### src/rtl/rslatch_driver_if.sv
// Write-request handshake between clocked control logic and the RS latch driver.
// The master offers a one-bit value and the driver accepts it when ready.
interface rslatch_driver_if;
  logic req_valid;
  logic req_value;
  logic req_ready;

  modport master (
    output req_valid,
    output req_value,
    input  req_ready
  );

  modport slave (
    input  req_valid,
    input  req_value,
    output req_ready
  );
endinterface

### src/rtl/rslatch_driver.sv
// Clocked driver for an asynchronous RS latch: width-controlled s/r pulse,
// then a synchronised readback of q/n that raises done and a sticky err.
module rslatch_driver #(
  parameter int PULSE_CYCLES  = 10,
  parameter int SETTLE_CYCLES = 3
) (
  input  logic              clk,
  input  logic              rst_n,
  rslatch_driver_if.slave   req,
  input  logic              err_clr,
  input  logic              q,
  input  logic              n,
  output logic              s,
  output logic              r,
  output logic              done,
  output logic              err,
  output logic              stored
);

  localparam int MAXC = (PULSE_CYCLES > SETTLE_CYCLES) ?
                        PULSE_CYCLES : SETTLE_CYCLES;
  localparam int CW   = $clog2(MAXC + 1);

  typedef enum logic [1:0] {
    IDLE,
    DRIVE,
    SETTLE,
    CHECK
  } state_t;

  state_t        state, state_nxt;
  logic [CW-1:0] cnt, cnt_nxt;
  logic          s_nxt, r_nxt;
  logic          stored_nxt, err_nxt;
  logic          q_meta, q_sync;
  logic          n_meta, n_sync;
  logic          fail;

  always_ff @(posedge clk or negedge rst_n) begin
    if (!rst_n) begin
      state  <= IDLE;
      cnt    <= '0;
      s      <= 1'b0;
      r      <= 1'b0;
      stored <= 1'b0;
      err    <= 1'b0;
      q_meta <= 1'b0;
      q_sync <= 1'b0;
      n_meta <= 1'b0;
      n_sync <= 1'b0;
    end else begin
      state  <= state_nxt;
      cnt    <= cnt_nxt;
      s      <= s_nxt;
      r      <= r_nxt;
      stored <= stored_nxt;
      err    <= err_nxt;
      q_meta <= q;
      q_sync <= q_meta;
      n_meta <= n;
      n_sync <= n_meta;
    end
  end

  // Invalid latch state (q==n) counts as a failure as well.
  assign fail = (q_sync != stored) ||
                (n_sync == stored) ||
                (q_sync == n_sync);

  assign req.req_ready = (state == IDLE);
  assign done          = (state == CHECK);

  always_comb begin
    state_nxt  = state;
    cnt_nxt    = cnt;
    s_nxt      = 1'b0;
    r_nxt      = 1'b0;
    stored_nxt = stored;
    err_nxt    = err;
    if (err_clr) err_nxt = 1'b0;
    unique case (state)
      IDLE: begin
        if (req.req_valid) begin
          state_nxt  = DRIVE;
          cnt_nxt    = CW'(PULSE_CYCLES - 1);
          s_nxt      = req.req_value;
          r_nxt      = ~req.req_value;
          stored_nxt = req.req_value;
        end
      end
      DRIVE: begin
        if (cnt == '0) begin
          state_nxt = SETTLE;
          cnt_nxt   = CW'(SETTLE_CYCLES - 1);
        end else begin
          s_nxt   = stored;
          r_nxt   = ~stored;
          cnt_nxt = cnt - CW'(1);
        end
      end
      SETTLE: begin
        if (cnt == '0) begin
          state_nxt = CHECK;
          cnt_nxt   = '0;
        end else begin
          cnt_nxt = cnt - CW'(1);
        end
      end
      CHECK: begin
        state_nxt = IDLE;
        cnt_nxt   = '0;
        if (fail) err_nxt = 1'b1;
      end
      default: begin
        state_nxt = IDLE;
        cnt_nxt   = '0;
      end
    endcase
  end

endmodule

### src/flat_wrapper.sv
// flat-port wrapper written by rule: the top's interface ports become plain ports
module rslatch_driver_flat 
#(
  parameter int PULSE_CYCLES  = 10,
  parameter int SETTLE_CYCLES = 3
)
  (clk, rst_n, err_clr, q, n, s, r, done, err, stored, req_req_valid, req_req_value, req_req_ready);
  rslatch_driver_if req_i ();
  input  logic clk;
  input  logic rst_n;
  input  logic err_clr;
  input  logic q;
  input  logic n;
  output logic s;
  output logic r;
  output logic done;
  output logic err;
  output logic stored;
  input wire logic [$bits(req_i.req_valid)-1:0] req_req_valid;
  input wire logic [$bits(req_i.req_value)-1:0] req_req_value;
  output wire logic [$bits(req_i.req_ready)-1:0] req_req_ready;
  assign req_i.req_valid = req_req_valid;
  assign req_i.req_value = req_req_value;
  assign req_req_ready = req_i.req_ready;
  rslatch_driver #(.PULSE_CYCLES(PULSE_CYCLES), .SETTLE_CYCLES(SETTLE_CYCLES)) u_core (.clk(clk), .rst_n(rst_n), .req(req_i), .err_clr(err_clr), .q(q), .n(n), .s(s), .r(r), .done(done), .err(err), .stored(stored));
endmodule
### config.mk
export PLATFORM = asap7
export DESIGN_NAME = rslatch_driver_flat
export DESIGN_NICKNAME = d
export VERILOG_FILES = /design/src/rtl/rslatch_driver_if.sv /design/src/rtl/rslatch_driver.sv /design/src/flat_wrapper.sv
export SDC_FILE = /design/constraint.sdc
export NUM_CORES = 1
export LEC_CHECK = 0
export ABC_CLOCK_PERIOD_IN_PS = 155
export BUFFER_PORTS_ARGS = -buffer_cell BUFx2_ASAP7_75t_R
export CORE_MARGIN = 1.5
export CORE_UTILIZATION = 44
export CORNER = BC
export DETAILED_ROUTE_END_ITERATION = 10
export GPL_ROUTABILITY_DRIVEN = 0
export HOLD_SLACK_MARGIN = 8.0
export PLACE_DENSITY = 0.67
export SLEW_MARGIN = 10
export SYNTH_ARGS = -nofsm -noshare
export SYNTH_HDL_FRONTEND = slang
export SYNTH_SLANG_ARGS = --single-unit
### constraint.sdc
# times in ps, capacitances in fF
create_clock -name clk -period 155 [get_ports clk]
set_input_delay 38.75 -clock clk [delete_from_list [all_inputs] [get_ports clk]]
set_output_delay 38.75 -clock clk [all_outputs]
set_load 3 [all_outputs]
==> metrics.md, run 1 <==
| Metric | Value |
|---|---|
| Crit Reg-Reg Startpoint | u_core.state[1]$_DFFE_PN0P_ |
| Rows | 16 |
| Synthesized instance count | between 60 and 70 |
| Commonest non-fill, non-tap cell in the layout | BUFx2 |
| Detailed Place HPWL | 121.1 microns |
| CTS tree | built |
| Nets@finish | approximately 110 |
| Fin crit period | 161.4 ps |
| Unrepaired setup endpoints after global routing | true |
| Area of the multi-input gates | 3.266 sq um |
| DR iter-0 viols | 9 |
| DR pass1 iterations | 2 |
| Tcrit/Tclk final | 1.041 |
| TritonCTS buffer count | 3 |
| Vias per inst | 5.226 |
| Largest area contributor in the netlist | DFFASRHQNx1 |
| Clock-pin slew on the worst setup and hold paths | between 15 and 20 ps |
| Highest clock rate | about 6200 MHz |
| CTS root buf | BUFx2 |
| Yosys top cell area share | 0.5769 |
| Hold Fails Final Rpt | 0 |
| CP Cell Sequence | AND2x4, BUFx6f |
| Die X | 7.572 microns |
| Distinct cells, synth | 17 |
| Final Cell Area | 13.21 sq um |
| IO Port Bufs | 12 |
| Critical path arrival | 123 ps |
| Failing checks | setup timing |
| Total power | slightly above 700 uW |
| Drt drc | 0 |
| Crit path kind | flip-flop to output port |
| Worst-Margin Slew | between 40 and 50 ps |
| Slowest stage delay, CP | 56 ps |
| Largest net degree at the start of global routing | 15 |
| WL final | 183 microns |
| Number of global-route vias before repair | approximately 690 |
| Ant diodes | 0 |
| R2R cell count | 5 |
| CTS HTree Levels | 1 |
| Core ar. | ~20 sq um |
| Synth-to-layout area growth | 43.58% |
| Remaining antenna violation count after routing | 0 |
| Post-synthesis sequential area ratio | 0.5769 |
| Max_cap viols | 0 |
| Status | finished with violations |
| Worst slack at placement | 13.60 ps |
| # setup viols final | 2 |
| Clk buf depth | 2 |
| WL per Instance | 1.376 microns |
| Startpoint types | flip-flop |
| Crit path to | req_req_ready |
| Worst R2R End | u_core.cnt[2]$_DFFE_PN0P_ |
| Die area | 57.34 sq um |
| First-pass GRT wire length | 294 microns |
| Top cells by area, synth | DFFASRHQNx1 (58%), AO32x1 (7.6%), INVx1 (6.7%) |
| Initial Utilization | 0.4695 |
| Remaining Overflow, GRT | 0 |
| Clock skew | roughly 2.3 ps |
| Fill cells | 112 |
| Min-Delay Path Class | input port to asynchronous set/reset pin |
| Final Slew Violations | 0 |
| PD cells | between 50000 and 60000 mW/mm^2 |
| Most frequent cells in the layout | BUFx2 (15), INVx1 (14), DFFASRHQNx1 (14), TIEHIx1 (14), BUFx3 (8) |
| Average size of a mapped cell | 0.1484 sq um |
| Final worst setup slack | -6.399 ps |
| Slowest library cell on the worst path | DFFASRHQNx1 |
| P_leak | 0.006318 uW |
| Worst VDD drop | 17750 uV |
| Synthesis Warnings | 1 |
| Total track usage | 0.04125 |
| Worst setup startpoint | u_core.state[1]$_DFFE_PN0P_ |
| Share of cells above drive strength 1 | 0.3663 |
| Synth Register Bits | 14 |
| Worst Path Max Fanout | 3 |
| IO Pins | 13 |
| Via count | 695 |
| R2r setup slk | 2 ps |
| Worst skew pair latency | 32 ps |
| Register Area | 5.307 sq um |
| Worst EP required | 116 ps |
| Crit end category | output port |
| Cell area after synthesis | between 9 and 10 sq um |
| Worst slew margin | 0.8561 |
| Clock sinks | 14 |
| Die Y | 7.572 microns |
| Post-DP Area | 11.58 sq um |
==> power breakdown <==
group	leakage, uW	internal, uW	switching (uW)
clock network	0.000283	55.0	45.4
logic	0.00443	217	179
registers	0.00161	186	34.3
total	0.00632	458	259
==> Yosys cell counts <==
library cell	count
TIEHIx1	1
XNOR2x2	1
AOI22x1	1
MAJx2	1
DFFASRHQNx1	14
NAND2x1	4
BUFx3	1
OR2x2	1
NOR2x1	2
OR3x1	3
INVx1	14
INVx2	1
AND3x1	3
OA21x2	2
AND2x2	3
AO32x1	6
AO21x1	4
==> timing repair <==
item                       4_1_cts  5_1_grt
resized for setup                8        3
setup buffers                    7        1
setup endpoints to repair        3        5
hold buffers                     2        0
hold endpoints to repair         2        0
pin swaps                        1        0
==> critical path, delay by kind of cell (launching register included) <==
kind / cells / cell delay, ps
and+or+nand+nor: 1 / 21
buffers and inverters: 1 / 13
DFF: 1 / 56
==> state kept, by name (all words and copies together) (netlist names) <==
name           count
u_core.cnt         4
u_core.state       2
u_core.err         1
u_core.n_meta      1
u_core.n_sync      1
u_core.q_meta      1
u_core.q_sync      1
u_core.r           1
u_core.s           1
u_core.stored      1
==> layout make-up <==
class | instances | share of cell area
multi-input combinational | 31 | 0.2472
tie | 14 | 0.04636
sequential | 14 | 0.4018
inverter | 15 | 0.05188
timing repair buffer | 23 | 0.1523
tap | 32 | 0.07064
clock buffer | 4 | 0.02980
==> worst min-delay path by stage <==
| stage | start | end | slack (ps) | cells past startpoint |
|---|---|---|---|---|
| 6_report | rst_n | u_core.cnt[0]$_DFFE_PN0P_ | 9 | 1 |
| 5_1_grt | rst_n | u_core.s$_DFF_PN0_ | 8 | 1 |
| 4_1_cts | rst_n | u_core.cnt[1]$_DFFE_PN0P_ | 9 | 1 |
| 3_5_place_dp | u_core.q_meta$_DFF_PN0_ | u_core.q_sync$_DFF_PN0_ | 31 | 1 |
| 3_3_place_gp | u_core.q_meta$_DFF_PN0_ | u_core.q_sync$_DFF_PN0_ | 31 | 1 |
| 2_1_floorplan | rst_n | u_core.cnt[0]$_DFFE_PN0P_ | 22 | 0 |
==> per-stage QoR <==
stage          setup TNS, ps  std cells  utilization  hold WS [ps]
2_1_floorplan              0         75            -         21.85
3_3_place_gp               0        119       0.5908         31.01
3_5_place_dp               0        119       0.5908         31.39
4_1_cts               -8.556        132       0.6659         9.286
5_1_grt               -19.61        133       0.6741         8.271
6_report              -11.61        133       0.6741         9.185
==> layer usage <==
layer,global-route usage,routed length (microns)
M2,0.07801,63
M3,0.08270,90
M4,0.01993,18
M5,0.02171,10
M6,0,0
M7,0,0
==> kinds of logic after synthesis <==
kind of cell,synth area share
XOR/XNOR,0.01743
adder cells (fa/ha/maj),0.01426
AO/OA/AOI/OAI,0.1521
buffers and inverters,0.08241
flip-flops,0.5769
other,0.004754
AND/OR/NAND/NOR,0.1521
Note: power is estimated with default switching activity, not from simulation.
==> run 2, diff against run 1 <==
RECOVER_POWER = 100   (was unset)
==> run 2 against run 1 <==
Compared with the run above:
- the flow still finishes with violations (setup timing)
- first-iteration DRC count increased by 89%
- sequential share of layout area about the same
- clock skew about the same
- count of clock-buffer cells in the layout unchanged
- cell area decreased by 0.11%
- die area unchanged
- critical path depth unchanged
- routed wire length increased by 0.55%
- fmax increased by 0.16%
- register-to-register slack about the same
- cell count unchanged
- combinational power about the same
- largest power group unchanged
==> metrics.md, run 2 (synthesis results as in run 1) <==
| Metric | Value |
|---|---|
| Grt M4 use | 0.01993 |
| DR pass1 iterations | 2 |
| Busiest metal layer after global routing | M3 |
| WL M3 | a little over 90 microns |
| Tcrit/Tclk final | 1.040 |
| Worst setup startpoint | u_core.state[1]$_DFFE_PN0P_ |
| Commonest non-fill, non-tap cell in the layout | BUFx2 |
| Crit Reg-Reg Startpoint | u_core.state[1]$_DFFE_PN0P_ |
| Crit path to | req_req_ready |
| Core ar. | 19.60 sq um |
| Share of cells above drive strength 1 | 0.3663 |
| Clock skew | 2.350 ps |
| Worst slack at placement | 13.60 ps |
| # setup viols final | 2 |
| Die X | about 7.6 microns |
| M4 wire len | between 15 and 20 microns |
| Max reg flops | 4 |
| CTS root buf | BUFx2 |
| Worst VDD drop | about 18000 uV |
| Total track usage | 0.04125 |
| Vias per inst | between 5 and 6 |
| Post-DP Area | approximately 12 sq um |
| Startpoint types | flip-flop |
| Post-layout util | 0.6734 |
| GR Layer Usage M3 | 0.08270 |
| Unrepaired setup endpoints after global routing | true |
| Min-Delay Path Class | input port to asynchronous set/reset pin |
| IO Pins | 13 |
| Most frequent cells in the layout | BUFx2 (16), INVx1 (14), DFFASRHQNx1 (14), TIEHIx1 (14), BUFx3 (7) |
| Largest net degree at the start of global routing | 15 |
| P_leak | 0.006297 uW |
| WL final | 184 microns |
| M2 wire length | 66 microns |
| Worst hold slack | ~9 ps |
| Critical path arrival | 122 ps |
| Biggest register | u_core.cnt |
| Drt drc | 0 |
| Fill cells | between 100 and 150 |
| Nets@finish | 109 |
| Highest clock rate | 6206 MHz |
| Status | finished with violations |
| WL per Instance | 1.383 microns |
| Max_cap viols | 0 |
| Worst slew margin | 0.8562 |
| Clock sinks | 14 |
| Via count | 705 |
| Initial Utilization | 0.4695 |
| Remaining Overflow, GRT | 0 |
| Remaining antenna violation count after routing | 0 |
| Fin crit period | 161.1 ps |
| Worst Path Max Fanout | 3 |
| R2R cell count | 4 |
| Final Slew Violations | 0 |
| DR iter-0 viols | 17 |
| GR Layer Usage M2 | 0.07801 |
| Detailed Place HPWL | ~120 microns |
| First-pass GRT wire length | 294 microns |
| Final TNS setup | -11.43 ps |
| R2r setup slk | 2 ps |
| Worst R2R End | u_core.r$_DFF_PN0_ |
| CTS HTree Levels | 1 |
| Crit end category | output port |
| Number of global-route vias before repair | roughly 690 |
| Hold Fails Final Rpt | 0 |
| Crit path kind | flip-flop to output port |
| Die area | 57.34 sq um |
| Clk buf depth | 2 |
| Ant diodes | 0 |
| IO Port Bufs | 12 |
| Synth-to-layout area growth | 43.42% |
| Biggest regs | u_core.cnt x4, u_core.state x2 |
| Die Y | 7.572 microns |
| TritonCTS buffer count | 3 |
| PD cells | ~54000 mW/mm^2 |
| Rows | 16 |
| Clock-pin slew on the worst setup and hold paths | 20 ps |
| Failing checks | setup timing |
| Worst EP required | 116 ps |
| CTS tree | built |
| Worst skew pair latency | 32 ps |
| Final Cell Area | 13.19 sq um |
| Final worst setup slack | -6.147 ps |
| Worst-Margin Slew | 46.03 ps |
## run 2: repair_timing
action	CTS	global route
setup buffers	7	1
hold buffers	2	0
resized for setup	8	3
endpoints found under the setup margin	3	5
hold endpoints to repair	2	0
cloned	0	0
pin swaps	1	0
## run 2: how the worst min path moves through the flow
stage / from / to / cells past startpoint
3_3_place_gp: u_core.q_meta$_DFF_PN0_ / u_core.q_sync$_DFF_PN0_ / 1
5_1_grt: rst_n / u_core.s$_DFF_PN0_ / 1
4_1_cts: rst_n / u_core.cnt[1]$_DFFE_PN0P_ / 1
2_1_floorplan: rst_n / u_core.cnt[0]$_DFFE_PN0P_ / 0
3_5_place_dp: u_core.q_meta$_DFF_PN0_ / u_core.q_sync$_DFF_PN0_ / 1
6_report: rst_n / u_core.cnt[0]$_DFFE_PN0P_ / 1
## run 2: power breakdown
group          total (uW)  leakage [uW]  internal, uW  switching, uW
clock                 100      0.000283          55.0           45.4
sequential            220       0.00161           186           34.1
combinational         396       0.00441           216            180
total                 716       0.00630           456            259
## run 2: cell type report
class,count,area [sq um],area share
Multi-Input combinational cell,31,3.266,0.2475
Clock buffer,4,0.3937,0.02983
Tap cell,32,0.9331,0.07072
Inverter,15,0.6853,0.05193
Tie cell,14,0.6124,0.04641
Sequential cell,14,5.307,0.4022
Timing Repair Buffer,23,1.997,0.1514
## run 2: per-layer routing
layer,vias to the layer above,share of wire
M1,265,-
M4,11,0.087
M6,0,0
M5,0,0.054
M7,-,0
M2,381,0.36
M3,48,0.49
## run 2: worst max-delay path: stages, from the launching register on
cell,delay (ps)
DFFASRHQNx1,56
AND2x4,21
BUFx6f,13
## run 2: metrics by stage
| step | cells | total power, uW |
|---|---|---|
| finish | 133 | 715.8 |
| floorplan | 75 | 465.9 |
| global placement | 119 | 523.3 |
| CTS | 132 | 695.7 |
| detailed placement | 119 | 526.2 |
| global route | 133 | 736.4 |
==> run 3, diff against run 2 <==
MAX_ROUTING_LAYER = M5   (was unset)
RECOVER_POWER = unset   (was 100)
==> run 3 against run 2 <==
Compared with the run above:
- the flow still finishes with violations (setup timing)
- sequential share of layout area is 1.6 points higher
- count of clock-buffer cells in the layout is the same
- register-to-register slack about the same
- non-clock buffer count decreased by 3
- largest cell class unchanged
- largest power group unchanged
==> metrics.md, run 3 (synthesis results as in run 1) <==
| Metric | Value |
|---|---|
| CTS root buf | BUFx2 |
| Fin crit period | around 160 ps |
| Nets@finish | 106 |
| Drt drc | 0 |
| Hold Fails Final Rpt | 0 |
| Detailed Place HPWL | 121.5 microns |
| Remaining antenna violation count after routing | 0 |
| PD cells | about 52000 mW/mm^2 |
| Max_cap viols | 0 |
| Worst-Margin Slew | 44.02 ps |
| WL per Instance | 1.192 microns |
| Status | finished with violations |
| IO Port Bufs | 12 |
| Highest clock rate | 6298 MHz |
| Tcrit/Tclk final | 1.024 |
| Final Slew Violations | 0 |
| Core ar. | 19.60 sq um |
| TritonCTS buffer count | 3 |
| Worst slew margin | 0.8624 |
| # setup viols final | 2 |
| Placed Instances | 119 |
| Slowest library cell on the worst path | DFFASRHQNx1 |
| Worst Path Max Fanout | 4 |
| Die Y | 7.572 microns |
| Total track usage | 0.04469 |
| Worst path bufs/invs | 1 |
| Hold endpoint | u_core.q_meta$_DFF_PN0_ |
| Area of the multi-input gates | 3.149 sq um |
| Max reg flops | 4 |
| Die area | 57.34 sq um |
| Clock skew | 1.833 ps |
| Total power | roughly 660 uW |
| Biggest register | u_core.cnt |
| Final worst setup slack | -3.785 ps |
| R2R cell count | 5 |
| Worst EP required | 116 ps |
| Worst R2R End | u_core.cnt[2]$_DFFE_PN0P_ |
| First-pass GRT wire length | 249 microns |
| Share of cells above drive strength 1 | 0.3469 |
| Most frequent cells in the layout | BUFx2 (16), DFFASRHQNx1 (14), TIEHIx1 (14) |
| DR pass1 iterations | 2 |
| Ant diodes | 0 |
| Number of global-route vias before repair | roughly 620 |
| Finished Layout Cells | 130 |
| Synth-to-layout area growth | 38.03% |
| Fill cells | 106 |
| Via count | 640 |
| Slowest stage delay, CP | 55 ps |
| CP Cell Sequence | AND2x4, BUFx6f |
| Commonest non-fill, non-tap cell in the layout | BUFx2 |
| Delay-heaviest family, CP | flip-flops |
| Post-DP Area | between 10 and 15 sq um |
| Die X | 7.572 microns |
| Largest net degree at the start of global routing | 15 |
| CTS tree | built |
| Remaining Overflow, GRT | 0 |
| R2r setup slk | 3 ps |
| Min-Delay Path Class | input port to flip-flop |
| Failing checks | setup timing |
| Crit end category | output port |
| Rows | 16 |
| Worst VDD drop | 15860 uV |
| Biggest regs | u_core.cnt x4, u_core.state x2 |
| Clock sinks | 14 |
| WL final | 155 microns |
| Crit path kind | flip-flop to output port |
| Unrepaired setup endpoints after global routing | true |
| Worst skew pair latency | 31 ps |
| Startpoint types | flip-flop |
| P_leak | 0.005725 uW |
| Initial Utilization | 0.4695 |
| Clock-pin slew on the worst setup and hold paths | 18 ps |
| Crit Reg-Reg Startpoint | u_core.state[0]$_DFFE_PN0P_ |
| IO Pins | 13 |
| Critical path arrival | 120 ps |
| DR iter-0 viols | 19 |
| Number of cells on the worst hold path | 2 |
| Final Cell Area | 12.70 sq um |
| Register Area | between 5 and 6 sq um |
| CTS HTree Levels | 1 |
| Clk buf depth | 2 |
| Hold path start | q |
| Vias per inst | 4.923 |
[run 3: worst max-delay path by stage]
| stage | endpoint | slack, ps | depth (start not counted) | start |
|---|---|---|---|---|
| final | req_req_ready | -4 | 2 | u_core.state[0]$_DFFE_PN0P_ |
| after global routing | req_req_ready | -7 | 2 | u_core.state[0]$_DFFE_PN0P_ |
| after CTS | req_req_ready | -4 | 2 | u_core.state[0]$_DFFE_PN0P_ |
| after detailed placement | u_core.cnt[2]$_DFFE_PN0P_ | 13 | 4 | u_core.state[0]$_DFFE_PN0P_ |
| after global placement | req_req_ready | 14 | 2 | u_core.state[1]$_DFFE_PN0P_ |
| after floorplan | u_core.cnt[0]$_DFFE_PN0P_ | 21 | 4 | u_core.state[0]$_DFFE_PN0P_ |
[run 3: through the flow]
stage                     hold WS, ps  TNS (ps)    util  setup WS (ps)
after floorplan                 21.85         0       -          20.57
after global placement          31.01         0  0.5908          14.37
after detailed placement        31.67         0  0.5908          13.18
after CTS                       9.297    -6.452  0.6436         -4.264
after global routing            15.21    -13.42  0.6481         -7.149
final                           16.85    -5.269  0.6481         -3.785
[run 3: timing repair]
action,in CTS,in global routing
resized for setup,5,1
hold endpoints to repair,2,2
cloned,0,0
hold buffers,2,1
setup endpoints to repair,2,3
setup buffers,4,0
pin swaps,1,1
[run 3: cell type report]
class | count | area share
well taps | 32 | 0.07348
clock buffers | 4 | 0.03100
inverters | 15 | 0.05396
repair buffers | 20 | 0.1274
flip-flops and latches | 14 | 0.4179
tie cells | 14 | 0.04822
multi-input cells | 31 | 0.2480
[run 3: metal layers]
layer / part of all wire / wire [microns] / vias up / track usage
M7: 0 / 0 / - / -
M6: 0 / 0 / 0 / -
M5: 0.058 / 9 / 0 / 0.01592
M4: 0.11 / 17 / 8 / 0.01851
M3: 0.46 / 71 / 41 / 0.06703
M2: 0.36 / 56 / 332 / 0.06726
M1: - / - / 259 / -
[run 3: report_power, final]
| part | total [uW] | switching, uW | internal [uW] |
|---|---|---|---|
| clock | 98.8 | 43.8 | 55.0 |
| combinational | 342 | 156 | 186 |
| sequential | 224 | 37.7 | 186 |
